### src/rtl/hazard_ctrl_unit_if.sv
// Pipeline hazard control bundle: hazard inputs from the pipe, stage enables,
// flush controls and event counters going back.
interface hazard_ctrl_unit_if #(
    parameter int unsigned REG_AW = 5,
    parameter int unsigned CNT_W  = 16
);
    logic              idex_mem_read;
    logic [REG_AW-1:0] idex_rt;
    logic [REG_AW-1:0] ifid_rs;
    logic [REG_AW-1:0] ifid_rt;
    logic              ifid_uses_rt;
    logic              branch_taken;
    logic              mem_busy;
    logic              cnt_clr;

    logic              pc_write;
    logic              ifid_write;
    logic              idex_write;
    logic              exmem_write;
    logic              ifid_flush;
    logic              idex_bubble;
    logic              exmem_flush;
    logic [1:0]        state_o;
    logic [CNT_W-1:0]  stall_cnt;
    logic [CNT_W-1:0]  freeze_cnt;
    logic [CNT_W-1:0]  redir_cnt;

    modport master (
        output idex_mem_read, idex_rt, ifid_rs, ifid_rt, ifid_uses_rt,
        output branch_taken, mem_busy, cnt_clr,
        input  pc_write, ifid_write, idex_write, exmem_write,
        input  ifid_flush, idex_bubble, exmem_flush,
        input  state_o, stall_cnt, freeze_cnt, redir_cnt
    );

    modport slave (
        input  idex_mem_read, idex_rt, ifid_rs, ifid_rt, ifid_uses_rt,
        input  branch_taken, mem_busy, cnt_clr,
        output pc_write, ifid_write, idex_write, exmem_write,
        output ifid_flush, idex_bubble, exmem_flush,
        output state_o, stall_cnt, freeze_cnt, redir_cnt
    );
endinterface

### src/rtl/hazard_ctrl_unit.sv
// Hazard controller: load-use stall, memory freeze and multi-cycle branch
// redirect, with saturating performance event counters.
module hazard_ctrl_unit #(
    parameter int unsigned REG_AW          = 5,
    parameter int unsigned BR_FLUSH_CYCLES = 2,
    parameter int unsigned CNT_W           = 16
) (
    input  logic               clk,
    input  logic               reset,
    hazard_ctrl_unit_if.slave  hz
);
    localparam int unsigned RdW = (BR_FLUSH_CYCLES > 1) ? $clog2(BR_FLUSH_CYCLES) : 1;
    localparam logic [RdW-1:0] RdInit = RdW'(BR_FLUSH_CYCLES - 1);

    typedef enum logic [1:0] {
        StRun      = 2'b00,
        StFreeze   = 2'b01,
        StRedirect = 2'b10
    } state_e;

    state_e           state_q, state_d, eff_state;
    logic [RdW-1:0]   rd_cnt_q, rd_cnt_d;
    logic             resume_q, resume_d;
    logic [CNT_W-1:0] stall_q, freeze_q, redir_q;
    logic             load_use, stall_ev, redir_ev;

    assign load_use = hz.idex_mem_read && (hz.idex_rt != '0) &&
                      ((hz.idex_rt == hz.ifid_rs) ||
                       (hz.ifid_uses_rt && (hz.idex_rt == hz.ifid_rt)));

    // Leaving FREEZE acts as the resume target in the same cycle.
    assign eff_state = (state_q == StFreeze) ? (resume_q ? StRedirect : StRun) : state_q;

    always_comb begin
        hz.pc_write    = 1'b1;
        hz.ifid_write  = 1'b1;
        hz.idex_write  = 1'b1;
        hz.exmem_write = 1'b1;
        hz.ifid_flush  = 1'b0;
        hz.idex_bubble = 1'b0;
        hz.exmem_flush = 1'b0;
        state_d        = state_q;
        rd_cnt_d       = rd_cnt_q;
        resume_d       = resume_q;
        stall_ev       = 1'b0;
        redir_ev       = 1'b0;

        if (hz.mem_busy) begin
            hz.pc_write    = 1'b0;
            hz.ifid_write  = 1'b0;
            hz.idex_write  = 1'b0;
            hz.exmem_write = 1'b0;
            state_d        = StFreeze;
            if (state_q == StRedirect) begin
                resume_d = (rd_cnt_q != '0);
            end else if (state_q == StRun) begin
                resume_d = 1'b0;
            end
        end else if (hz.branch_taken) begin
            hz.ifid_flush  = 1'b1;
            hz.idex_bubble = 1'b1;
            hz.exmem_flush = 1'b1;
            rd_cnt_d       = RdInit;
            state_d        = (RdInit != '0) ? StRedirect : StRun;
            resume_d       = 1'b0;
            redir_ev       = 1'b1;
        end else if (eff_state == StRedirect) begin
            // IF/ID still holds a wrong-path fetch, so load_use is meaningless here.
            hz.ifid_flush = 1'b1;
            rd_cnt_d      = (rd_cnt_q != '0) ? rd_cnt_q - RdW'(1) : '0;
            state_d       = (rd_cnt_q <= RdW'(1)) ? StRun : StRedirect;
            resume_d      = 1'b0;
        end else begin
            state_d  = StRun;
            resume_d = 1'b0;
            if (load_use) begin
                hz.pc_write    = 1'b0;
                hz.ifid_write  = 1'b0;
                hz.idex_bubble = 1'b1;
                stall_ev       = 1'b1;
            end
        end
    end

    always_ff @(posedge clk) begin
        if (reset) begin
            state_q  <= StRun;
            rd_cnt_q <= '0;
            resume_q <= 1'b0;
            stall_q  <= '0;
            freeze_q <= '0;
            redir_q  <= '0;
        end else begin
            state_q  <= state_d;
            rd_cnt_q <= rd_cnt_d;
            resume_q <= resume_d;
            // Clear beats a same-cycle event; counters stick at all-ones.
            if (hz.cnt_clr) begin
                stall_q  <= '0;
                freeze_q <= '0;
                redir_q  <= '0;
            end else begin
                if (stall_ev && (stall_q != '1)) stall_q <= stall_q + CNT_W'(1);
                if (hz.mem_busy && (freeze_q != '1)) freeze_q <= freeze_q + CNT_W'(1);
                if (redir_ev && (redir_q != '1)) redir_q <= redir_q + CNT_W'(1);
            end
        end
    end

    assign hz.state_o    = state_q;
    assign hz.stall_cnt  = stall_q;
    assign hz.freeze_cnt = freeze_q;
    assign hz.redir_cnt  = redir_q;
endmodule
### src/flat_wrapper.sv
// flat-port wrapper written by rule: the top's interface ports become plain ports
module hazard_ctrl_unit_flat 
#(
    parameter int unsigned REG_AW          = 5,
    parameter int unsigned BR_FLUSH_CYCLES = 2,
    parameter int unsigned CNT_W           = 16
)
  (clk, reset, hz_idex_mem_read, hz_idex_rt, hz_ifid_rs, hz_ifid_rt, hz_ifid_uses_rt, hz_branch_taken, hz_mem_busy, hz_cnt_clr, hz_pc_write, hz_ifid_write, hz_idex_write, hz_exmem_write, hz_ifid_flush, hz_idex_bubble, hz_exmem_flush, hz_state_o, hz_stall_cnt, hz_freeze_cnt, hz_redir_cnt);
  hazard_ctrl_unit_if #(.REG_AW(REG_AW), .CNT_W(CNT_W)) hz_i ();
  input  logic clk;
  input  logic reset;
  input wire logic [$bits(hz_i.idex_mem_read)-1:0] hz_idex_mem_read;
  input wire logic [$bits(hz_i.idex_rt)-1:0] hz_idex_rt;
  input wire logic [$bits(hz_i.ifid_rs)-1:0] hz_ifid_rs;
  input wire logic [$bits(hz_i.ifid_rt)-1:0] hz_ifid_rt;
  input wire logic [$bits(hz_i.ifid_uses_rt)-1:0] hz_ifid_uses_rt;
  input wire logic [$bits(hz_i.branch_taken)-1:0] hz_branch_taken;
  input wire logic [$bits(hz_i.mem_busy)-1:0] hz_mem_busy;
  input wire logic [$bits(hz_i.cnt_clr)-1:0] hz_cnt_clr;
  output wire logic [$bits(hz_i.pc_write)-1:0] hz_pc_write;
  output wire logic [$bits(hz_i.ifid_write)-1:0] hz_ifid_write;
  output wire logic [$bits(hz_i.idex_write)-1:0] hz_idex_write;
  output wire logic [$bits(hz_i.exmem_write)-1:0] hz_exmem_write;
  output wire logic [$bits(hz_i.ifid_flush)-1:0] hz_ifid_flush;
  output wire logic [$bits(hz_i.idex_bubble)-1:0] hz_idex_bubble;
  output wire logic [$bits(hz_i.exmem_flush)-1:0] hz_exmem_flush;
  output wire logic [$bits(hz_i.state_o)-1:0] hz_state_o;
  output wire logic [$bits(hz_i.stall_cnt)-1:0] hz_stall_cnt;
  output wire logic [$bits(hz_i.freeze_cnt)-1:0] hz_freeze_cnt;
  output wire logic [$bits(hz_i.redir_cnt)-1:0] hz_redir_cnt;
  assign hz_i.idex_mem_read = hz_idex_mem_read;
  assign hz_i.idex_rt = hz_idex_rt;
  assign hz_i.ifid_rs = hz_ifid_rs;
  assign hz_i.ifid_rt = hz_ifid_rt;
  assign hz_i.ifid_uses_rt = hz_ifid_uses_rt;
  assign hz_i.branch_taken = hz_branch_taken;
  assign hz_i.mem_busy = hz_mem_busy;
  assign hz_i.cnt_clr = hz_cnt_clr;
  assign hz_pc_write = hz_i.pc_write;
  assign hz_ifid_write = hz_i.ifid_write;
  assign hz_idex_write = hz_i.idex_write;
  assign hz_exmem_write = hz_i.exmem_write;
  assign hz_ifid_flush = hz_i.ifid_flush;
  assign hz_idex_bubble = hz_i.idex_bubble;
  assign hz_exmem_flush = hz_i.exmem_flush;
  assign hz_state_o = hz_i.state_o;
  assign hz_stall_cnt = hz_i.stall_cnt;
  assign hz_freeze_cnt = hz_i.freeze_cnt;
  assign hz_redir_cnt = hz_i.redir_cnt;
  hazard_ctrl_unit #(.REG_AW(REG_AW), .BR_FLUSH_CYCLES(BR_FLUSH_CYCLES), .CNT_W(CNT_W)) u_core (.clk(clk), .reset(reset), .hz(hz_i));
endmodule
### config.mk
export PLATFORM = ihp-sg13g2
export DESIGN_NAME = hazard_ctrl_unit_flat
export DESIGN_NICKNAME = d
export VERILOG_FILES = /design/src/rtl/hazard_ctrl_unit_if.sv /design/src/rtl/hazard_ctrl_unit.sv /design/src/flat_wrapper.sv
export SDC_FILE = /design/constraint.sdc
export NUM_CORES = 1
export LEC_CHECK = 0
export CAP_MARGIN = 20
export CELL_PAD_IN_SITES_DETAIL_PLACEMENT = 1
export CELL_PAD_IN_SITES_GLOBAL_PLACEMENT = 1
export CORE_MARGIN = 25
export CORE_UTILIZATION = 49
export DETAILED_ROUTE_END_ITERATION = 7
export DONT_BUFFER_PORTS = 1
export PLACE_DENSITY = 0.8
export SETUP_SLACK_MARGIN = 0.5
export SLEW_MARGIN = 10
export SYNTH_ARGS = -nofsm -noshare
export SYNTH_HDL_FRONTEND = slang
export SYNTH_SLANG_ARGS = --single-unit
### constraint.sdc
create_clock -name clk -period 2 [get_ports clk]
set_input_delay 0.4 -clock clk [delete_from_list [all_inputs] [get_ports clk]]
set_output_delay 0.4 -clock clk [all_outputs]
set_load 0.02 [all_outputs]
==> impl_results.md, run 1 <==
* Max-fanout violation count at 0
* Remaining DRCs at 0
* Worst EP required at 1.60 ns
* Worst r2r dst: u_core.hz.stall_cnt[15]$_SDFFE_PP0P_
* Fill count at 747
* Sequential area share after synthesis at 46.7%
* Worst Skew at 0.00664 ns
* Fmax at 0.654 GHz
* CTS buffer count at 9
* Core box area at 10700 um2
* Hold Slack at 0.216 ns
* PortBufs at 0
* Die area at 24200 um2
* DR vias at 2638
* Largest net degree at the start of global routing at 11
* Fin. max-slew vios at 0
* Worst path depth at 6
* WP data arrival at 1.13 ns
* R2R Path Start: u_core.hz.stall_cnt[4]$_SDFFE_PP0P_
* Post-DP HPWL at 9260 um
* Crit path time final at 1.53 ns
* Critical Path, Cell by Cell: xor2_1, nor4_2, a22oi_1, buf_2, nor3_2, nor2_2
* Inserted Diodes at 0
* Post-synthesis average cell area at 15.8 um2
* Startpoint types: primary input
* Io pins at 79
* Synth Cell Area at 5450 um2
* Synth Warn # at 1
* First-pass GRT wire length at 18100 um
* Syn Inst Count at 346
* Buf/Inv on CP at 1
* Cell row count at 27
* FF+latch area at 2550 um2
* Clock Path Buffers at 2
* Hold crit path type: in -> reg
* Max-cap violations at 0
* Slowest-stage cell, CP: nor4_2
* H-tree depth at 3
* Final setup viols at 0
* Gr ovfl total at 0
* Pwr Density at 309 nW/um2
* Clock slew at reported path FFs at 0.05 ns
* CP delay by family, top: simple AND/OR/NAND/NOR gates
* Unrepaired setup endpoints after global routing: true
* Worst setup path endpoint: hz_ifid_write
* Gr usage total at 6.60%
* Crit. Startpoint: hz_ifid_rt[2]
* Root buf cell: buf_4
* Setup_tns at 0 ns
* Number of DRC markers in iteration 0 at 151
* Antenna viol nets, final at 0
* Cell Count, Final, Fillers Out at 426
* Vias in the first global route at 2698
* DR vias/cell at 6.19
* WS Path Type: in -> out
* Clock Latency Late Sink at 0.24 ns
* FF+latch count, synth at 52
* Max stage delay on crit path at 0.15 ns
* # nets final at 446
* Gp weighted congestion at 0.596
* CTS tree: built
* Well tap count at 0
* Worst slew margin at 82.9%
* CTS Sinks at 52
* Share of layout cells above drive strength 1 at 8.69%
* Area of the multi-input gates at 2680 um2
* Initial antenna violation count at 0
* Area leader, netlist: dfrbpq_1
* R2R cell count at 6
* VDD IR max at 3150 uV
* Worst Setup End Kind: output port
* Synth unique cells at 36
* Routed WL at 11900 um
* Routed len/inst at 27.8 um
* Fin. Hold Viols at 0
* Status: finished, final reports clean
* P_leak at 258 nW
* Worst-Margin Slew at 0.428 ns
* Most used DFF post-synth: dfrbpq_1
* Die Width at 156 um
* Inst Count DP at 398
* Fin crit share at 76.5%
* Initial DRT Pass Iterations at 4
* Yosys top cell area share at 46.7%
* Initial Util at 51.1%
* R2R Setup Slk at 0.56 ns
* Crit path max fanout at 3
* Top cells by area, synth: dfrbpq_1 47%, a21oi_1 5.8%, o21ai_1 4.5%
* Die Span Y at 156 um
* Area Growth Syn to Fin at 12.4%
[registers in the layout, summed over array words and instances, names as in the netlist]
name,cells
u_core.hz.redir_cnt,16
u_core.resume_q,1
u_core.hz.freeze_cnt,16
u_core.hz.stall_cnt,16
u_core.hz.state_o,2
u_core.rd_cnt_q,1
[cell families (layout without fill, tap and decap cells)]
kind of cell | after synthesis | count (layout) | share of synthesized area [%]
other cells | 1 | 52 | 0.133
buf+inv | 33 | 62 | 4.82
flops | 52 | 52 | 46.7
compound gates | 66 | 66 | 11.2
xor+xnor | 20 | 20 | 5.32
mux | 4 | 4 | 1.33
simple gates | 170 | 170 | 30.5
[metrics by stage]
stage / power [mW] / worst slack (ns) / utilization (%) / area (um2)
final: 1.89 / 0.470 / 57.4 / 6130
after global routing: 1.95 / 0.406 / 57.4 / 6130
after CTS: 1.90 / 0.490 / 56.2 / 6000
after detailed placement: 1.51 / 0.331 / 54.3 / 5800
after global placement: 1.50 / 0.386 / 54.3 / 5800
after floorplan: 1.50 / 0.358 / - / 5860
[what timing repair did]
action | CTS | global route
pin swaps | 5 | 12
hold buffers | 0 | 0
endpoints found under the setup margin | 3 | 28
setup buffers | 5 | 10
hold endpoints to repair | 0 | 0
resized for setup | 5 | 7
[per-layer routing]
| metal | track usage, % | vias up | wire length (um) |
|---|---|---|---|
| Metal1 | - | 1372 | - |
| Metal2 | 16.5 | 1234 | 6410 |
| Metal3 | 10.6 | 32 | 5330 |
| Metal4 | 0.0570 | 0 | 123 |
| Metal5 | 0 | - | 0 |
[synthesized netlist by cell type (5+ instances only)]
cell type and instances:
dfrbpq_1 52, a21oi_1 35, nor2_1 33, o21ai_1 27
nand4_1 21, nand2_1 19, nor3_1 19, inv_1 16
buf_1 14, and2_1 12, nand3_1 12, or3_1 12
xnor2_1 10, xor2_1 10, and3_1 6, and4_1 6
nor4_1 6, nand2b_1 5, nor2b_1 5
[worst reg2reg max path: stages, from the launching register on]
cell and delay [ns]:
dfrbpq_1 0.31, nand4_1 0.23, nor4_2 0.16, buf_2 0.14, nand3_1 0.17, nor4_1 0.20
a21o_1 0.11
[layout make-up]
cell class	count	share of cell area, %
Clock buffer	9	2.13
Inverter	18	1.89
Tie cell	52	6.16
Clock inverter	4	0.355
Timing Repair Buffer	31	4.08
Sequential cell	52	41.6
Multi-Input combinational cell	260	43.7
[how the worst min path moves through the flow]
stage | startpoint | endpoint | slack, ns | cells after the start
floorplan | u_core.rd_cnt_q$_SDFFE_PP0P_ | u_core.rd_cnt_q$_SDFFE_PP0P_ | 0.28 | 2
global placement | u_core.rd_cnt_q$_SDFFE_PP0P_ | u_core.rd_cnt_q$_SDFFE_PP0P_ | 0.29 | 2
detailed placement | u_core.rd_cnt_q$_SDFFE_PP0P_ | u_core.rd_cnt_q$_SDFFE_PP0P_ | 0.30 | 2
CTS | reset | u_core.rd_cnt_q$_SDFFE_PP0P_ | 0.20 | 1
global route | reset | u_core.rd_cnt_q$_SDFFE_PP0P_ | 0.18 | 1
finish | reset | u_core.rd_cnt_q$_SDFFE_PP0P_ | 0.22 | 1
[cell usage in the layout, fill, tap and decap left out, drive strengths merged]
cell type / netlist / layout
or4: 2 / 2
xor2: 10 / 10
nor3: 20 / 20
nand3: 12 / 12
a21oi: 35 / 35
and4: 7 / 7
and3: 6 / 6
or2: 3 / 3
nand2b: 5 / 5
a21o: 1 / 1
inv: 18 / 22
buf: 15 / 40
o21ai: 27 / 27
and2: 12 / 12
nand4: 21 / 21
xnor2: 10 / 10
nand3b: 3 / 3
nor4: 8 / 8
a22oi: 2 / 2
nor2b: 5 / 5
dfrbpq: 52 / 52
or3: 12 / 12
nor2: 34 / 34
tiehi: 1 / 52
a221oi: 1 / 1
mux2: 4 / 4
nand2: 20 / 20
[where the power goes]
group | internal (mW) | switching (mW)
combinational | 0.0246 | 0.0567
sequential | 1.41 | 0.00636
clock | 0.172 | 0.226
total | 1.60 | 0.289
(Power assumes the default switching activity.)
==> run 2: changes to the inputs <==
--- a/config.mk
+++ b/config.mk
@@ -5,11 +5,12 @@
 export SDC_FILE = /design/constraint.sdc
 export NUM_CORES = 1
 export LEC_CHECK = 0
+export ABC_AREA = 1
 export CAP_MARGIN = 20
 export CELL_PAD_IN_SITES_DETAIL_PLACEMENT = 1
 export CELL_PAD_IN_SITES_GLOBAL_PLACEMENT = 1
 export CORE_MARGIN = 25
-export CORE_UTILIZATION = 49
+export CORE_UTILIZATION = 48
 export DETAILED_ROUTE_END_ITERATION = 7
 export DONT_BUFFER_PORTS = 1
 export PLACE_DENSITY = 0.8
==> constraint.sdc (replaced) <==
create_clock -name clk -period 1.41 [get_ports clk]
set_input_delay 0.282 -clock clk [delete_from_list [all_inputs] [get_ports clk]]
set_output_delay 0.282 -clock clk [all_outputs]
set_load 0.02 [all_outputs]
==> run 2 against run 1 <==
Effect of this change: clock skew is 0.0020 ns higher; combinational power grew 140%; final cell count is 41% higher; worst hold slack got worse by 0.12 ns; critical path type is now reg -> reg; routed wire length rose by 82%; critical path depth grew 10; largest cell class unchanged; highest routed layer unchanged; the run now ends with setup timing unresolved; total power up 52%.
==> impl_results.md, run 2 <==
* Gp weighted congestion at 0.527
* Power share of the combinational group at 6.7%
* Max-cap violations at 0
* Startpoint types: flip-flop
* Area of the multi-input gates at 2790 um2
* Syn Inst Count at 367
* Multiplexer share of the synthesized area at 0%
* Fmax at 0.490 GHz
* Most frequent cells in the layout: 104 x buf_1, 52 x tiehi, 44 x buf_2, 42 x nand3_1, 34 x nor2_2
* Final setup viols at 48
* Initial Util at 49.7%
* Fill count at 712
* Unrepaired setup endpoints after global routing: true
* Commonest non-fill, non-tap cell in the layout: buf_1
* Antenna viol nets, final at 0
* Synth Warn # at 1
* Sequential area share after synthesis at 48.0%
* Internal at 2.33 mW
* Clock Path Buffers at 2
* H-tree depth at 3
* Io pins at 79
* Crit path time final at 2.04 ns
* Top cells by area, synth: dfrbpq_1 48%, nor2_1 7.5%, nand3_1 7.2%
* Root buf cell: buf_4
* Crit path max fanout at 5
* Routed len/inst at 36.0 um
* Fin worst setup slack at -0.633 ns
* Fin crit share at 145%
* Max-fanout violation count at 0
* Worst Setup End Kind: flip-flop
* Count leader, synth: nor2_1
* Post-DP HPWL at 10300 um
* Simple-gate share of the synthesized area at 30.6%
* Core box area at 10700 um2
* Worst-Margin Slew at 0.246 ns
* Share of layout cells above drive strength 1 at 36.1%
* Vias in the first global route at 3336
* Remaining DRCs at 0
* PortBufs at 0
* Fin. max-slew vios at 0
* Switching share of power at 18.9%
* WHS Path Cells at 1
* Pwr Density at 354 nW/um2
* DR vias at 3840
* Initial DRT Pass Iterations at 4
* Area Growth Syn to Fin at 52.8%
* Hold Slack at 0.0923 ns
* Hold endpoint: u_core.hz.state_o[1]$_SDFF_PP0_
* Synth unique cells at 28
* Psw at 543 uW
* VDD IR max at 4350 uV
* Hold-fix buffers, CTS at 0
* Pre-CTS setup slack at -0.228 ns
* Commonest cells in the netlist: 55 x nor2_1, 52 x dfrbpq_1, 45 x nand2_1
* Clock Latency Late Sink at 0.24 ns
* Worst Skew at 0.00861 ns
* Synth Cell Area at 5310 um2
* Hold crit path type: in -> reg
* Post-synthesis compound-gate area fraction at 7.86%
* R2R cell count at 16
* CTS Sinks at 52
* Well tap count at 0
* Worst slew margin at 90.2%
* Area leader, netlist: dfrbpq_1
* First-pass GRT wire length at 24600 um
* Setup_tns at -16.94 ns
* CTS tree: built
* WS Path Type: reg -> reg
* CTS buffer count at 9
* Inserted Diodes at 0
* Failing checks: setup timing
* Largest family of logic cells by synthesized area: simple AND/OR/NAND/NOR gates
* Status: finished with violations
* Largest net degree at the start of global routing at 20
* FF+latch count, synth at 52
* R2R Setup Slk at -0.63 ns
* Clock power share at 23.7%
* Gr ovfl total at 0
* Worst r2r dst: u_core.hz.freeze_cnt[13]$_SDFFE_PP0P_
* Post-synthesis average cell area at 14.5 um2
* Number of DRC markers in iteration 0 at 343
* Die area at 24100 um2
* Clock slew at reported path FFs at 0.06 ns
* WP data arrival at 2.13 ns
* Xor and xnor fraction of the mapped netlist area at 6.83%
* Routed WL at 21600 um
* # nets final at 616
* Most used DFF post-synth: dfrbpq_1
* Fin. Hold Viols at 0
* Cell row count at 27
* Reg power frac at 69.7%
* DR vias/cell at 6.41
* Hold Path Origin: reset
* Initial antenna violation count at 0
* R2R Path Start: u_core.hz.freeze_cnt[0]$_SDFFE_PP0P_
* Gr usage total at 9.19%
* Worst EP required at 1.50 ns
* Die Width at 155 um
* FF+latch area at 2580 um2
* Yosys top cell area share at 48.0%
* P_leak at 133 nW
* Die Span Y at 155 um
run 2: power groups by stage:
| stage | logic (mW) | registers, mW | clock network (mW) |
|---|---|---|---|
| global placement | 0.126 | 2.03 | 0 |
| detailed placement | 0.130 | 2.03 | 0 |
| finish | 0.192 | 2.00 | 0.680 |
| global route | 0.207 | 2.00 | 0.727 |
| floorplan | 0.0982 | 2.04 | 0 |
| CTS | 0.140 | 2.00 | 0.627 |
run 2: timing repair:
action | CTS | global route
resized for setup | 42 | 116
pin swaps | 28 | 43
endpoints found under the setup margin | 58 | 81
setup buffers | 65 | 23
run 2: logic make-up (layout without fill, tap and decap cells):
kind of cell              Yosys count  count (layout)
xor gates and xnor gates           25              25
and+or+nand+nor                   192             192
buffers and inverters              54             235
other                               1              52
AOI/OAI and AO/OA                  43              43
DFF                                52              52
run 2: layout make-up:
cell class                      instances  area share, %
Multi-Input combinational cell        260           34.4
Sequential cell                        52           31.8
Timing Repair Buffer                  177           23.3
Tie cell                               52           4.65
Inverter                               42           3.64
Clock buffer                           12           1.88
Clock inverter                          4          0.268
run 2: worst max-delay path by stage:
stage	from	endpoint	cells after the start
2_1_floorplan	u_core.hz.stall_cnt[0]$_SDFFE_PP0P_	u_core.hz.stall_cnt[9]$_SDFFE_PP0P_	11
6_report	u_core.hz.freeze_cnt[0]$_SDFFE_PP0P_	u_core.hz.freeze_cnt[13]$_SDFFE_PP0P_	16
3_5_place_dp	u_core.hz.freeze_cnt[1]$_SDFFE_PP0P_	u_core.hz.freeze_cnt[9]$_SDFFE_PP0P_	15
4_1_cts	u_core.hz.freeze_cnt[1]$_SDFFE_PP0P_	u_core.hz.freeze_cnt[9]$_SDFFE_PP0P_	15
3_3_place_gp	u_core.hz.freeze_cnt[1]$_SDFFE_PP0P_	u_core.hz.freeze_cnt[2]$_SDFFE_PP0P_	15
5_1_grt	u_core.hz.freeze_cnt[0]$_SDFFE_PP0P_	u_core.hz.freeze_cnt[13]$_SDFFE_PP0P_	17
run 2: metal layers:
metal	GRT usage, %	routed length (um)	vias to the layer above
Metal2	26.8	12200	1928
Metal1	-	-	1658
Metal5	0	0	-
Metal4	0.494	2080	0
Metal3	11.3	7290	254
run 2: worst max-delay path: stages (launching register included):
cell      delay [ns]
dfrbpq_2        0.22
nand2_2         0.07
nor2_2          0.08
buf_1           0.10
nand2_2         0.06
nor2_2          0.08
nand2_2         0.08
nor2_2          0.12
nand2_2         0.08
nor2b_2         0.08
nand3_1         0.15
nor3_2          0.16
nand3_1         0.19
nand2_2         0.14
buf_8           0.11
nor2b_1         0.05
nor3_1          0.13
run 2: stage by stage:
step	utilization, %	power (mW)	std cells	cell area, um2
after floorplan	-	2.14	418	5940
after global placement	61.0	2.16	495	6510
after detailed placement	61.0	2.16	495	6510
after CTS	68.7	2.77	576	7330
after global routing	76.0	2.93	599	8110
final	76.0	2.87	599	8110
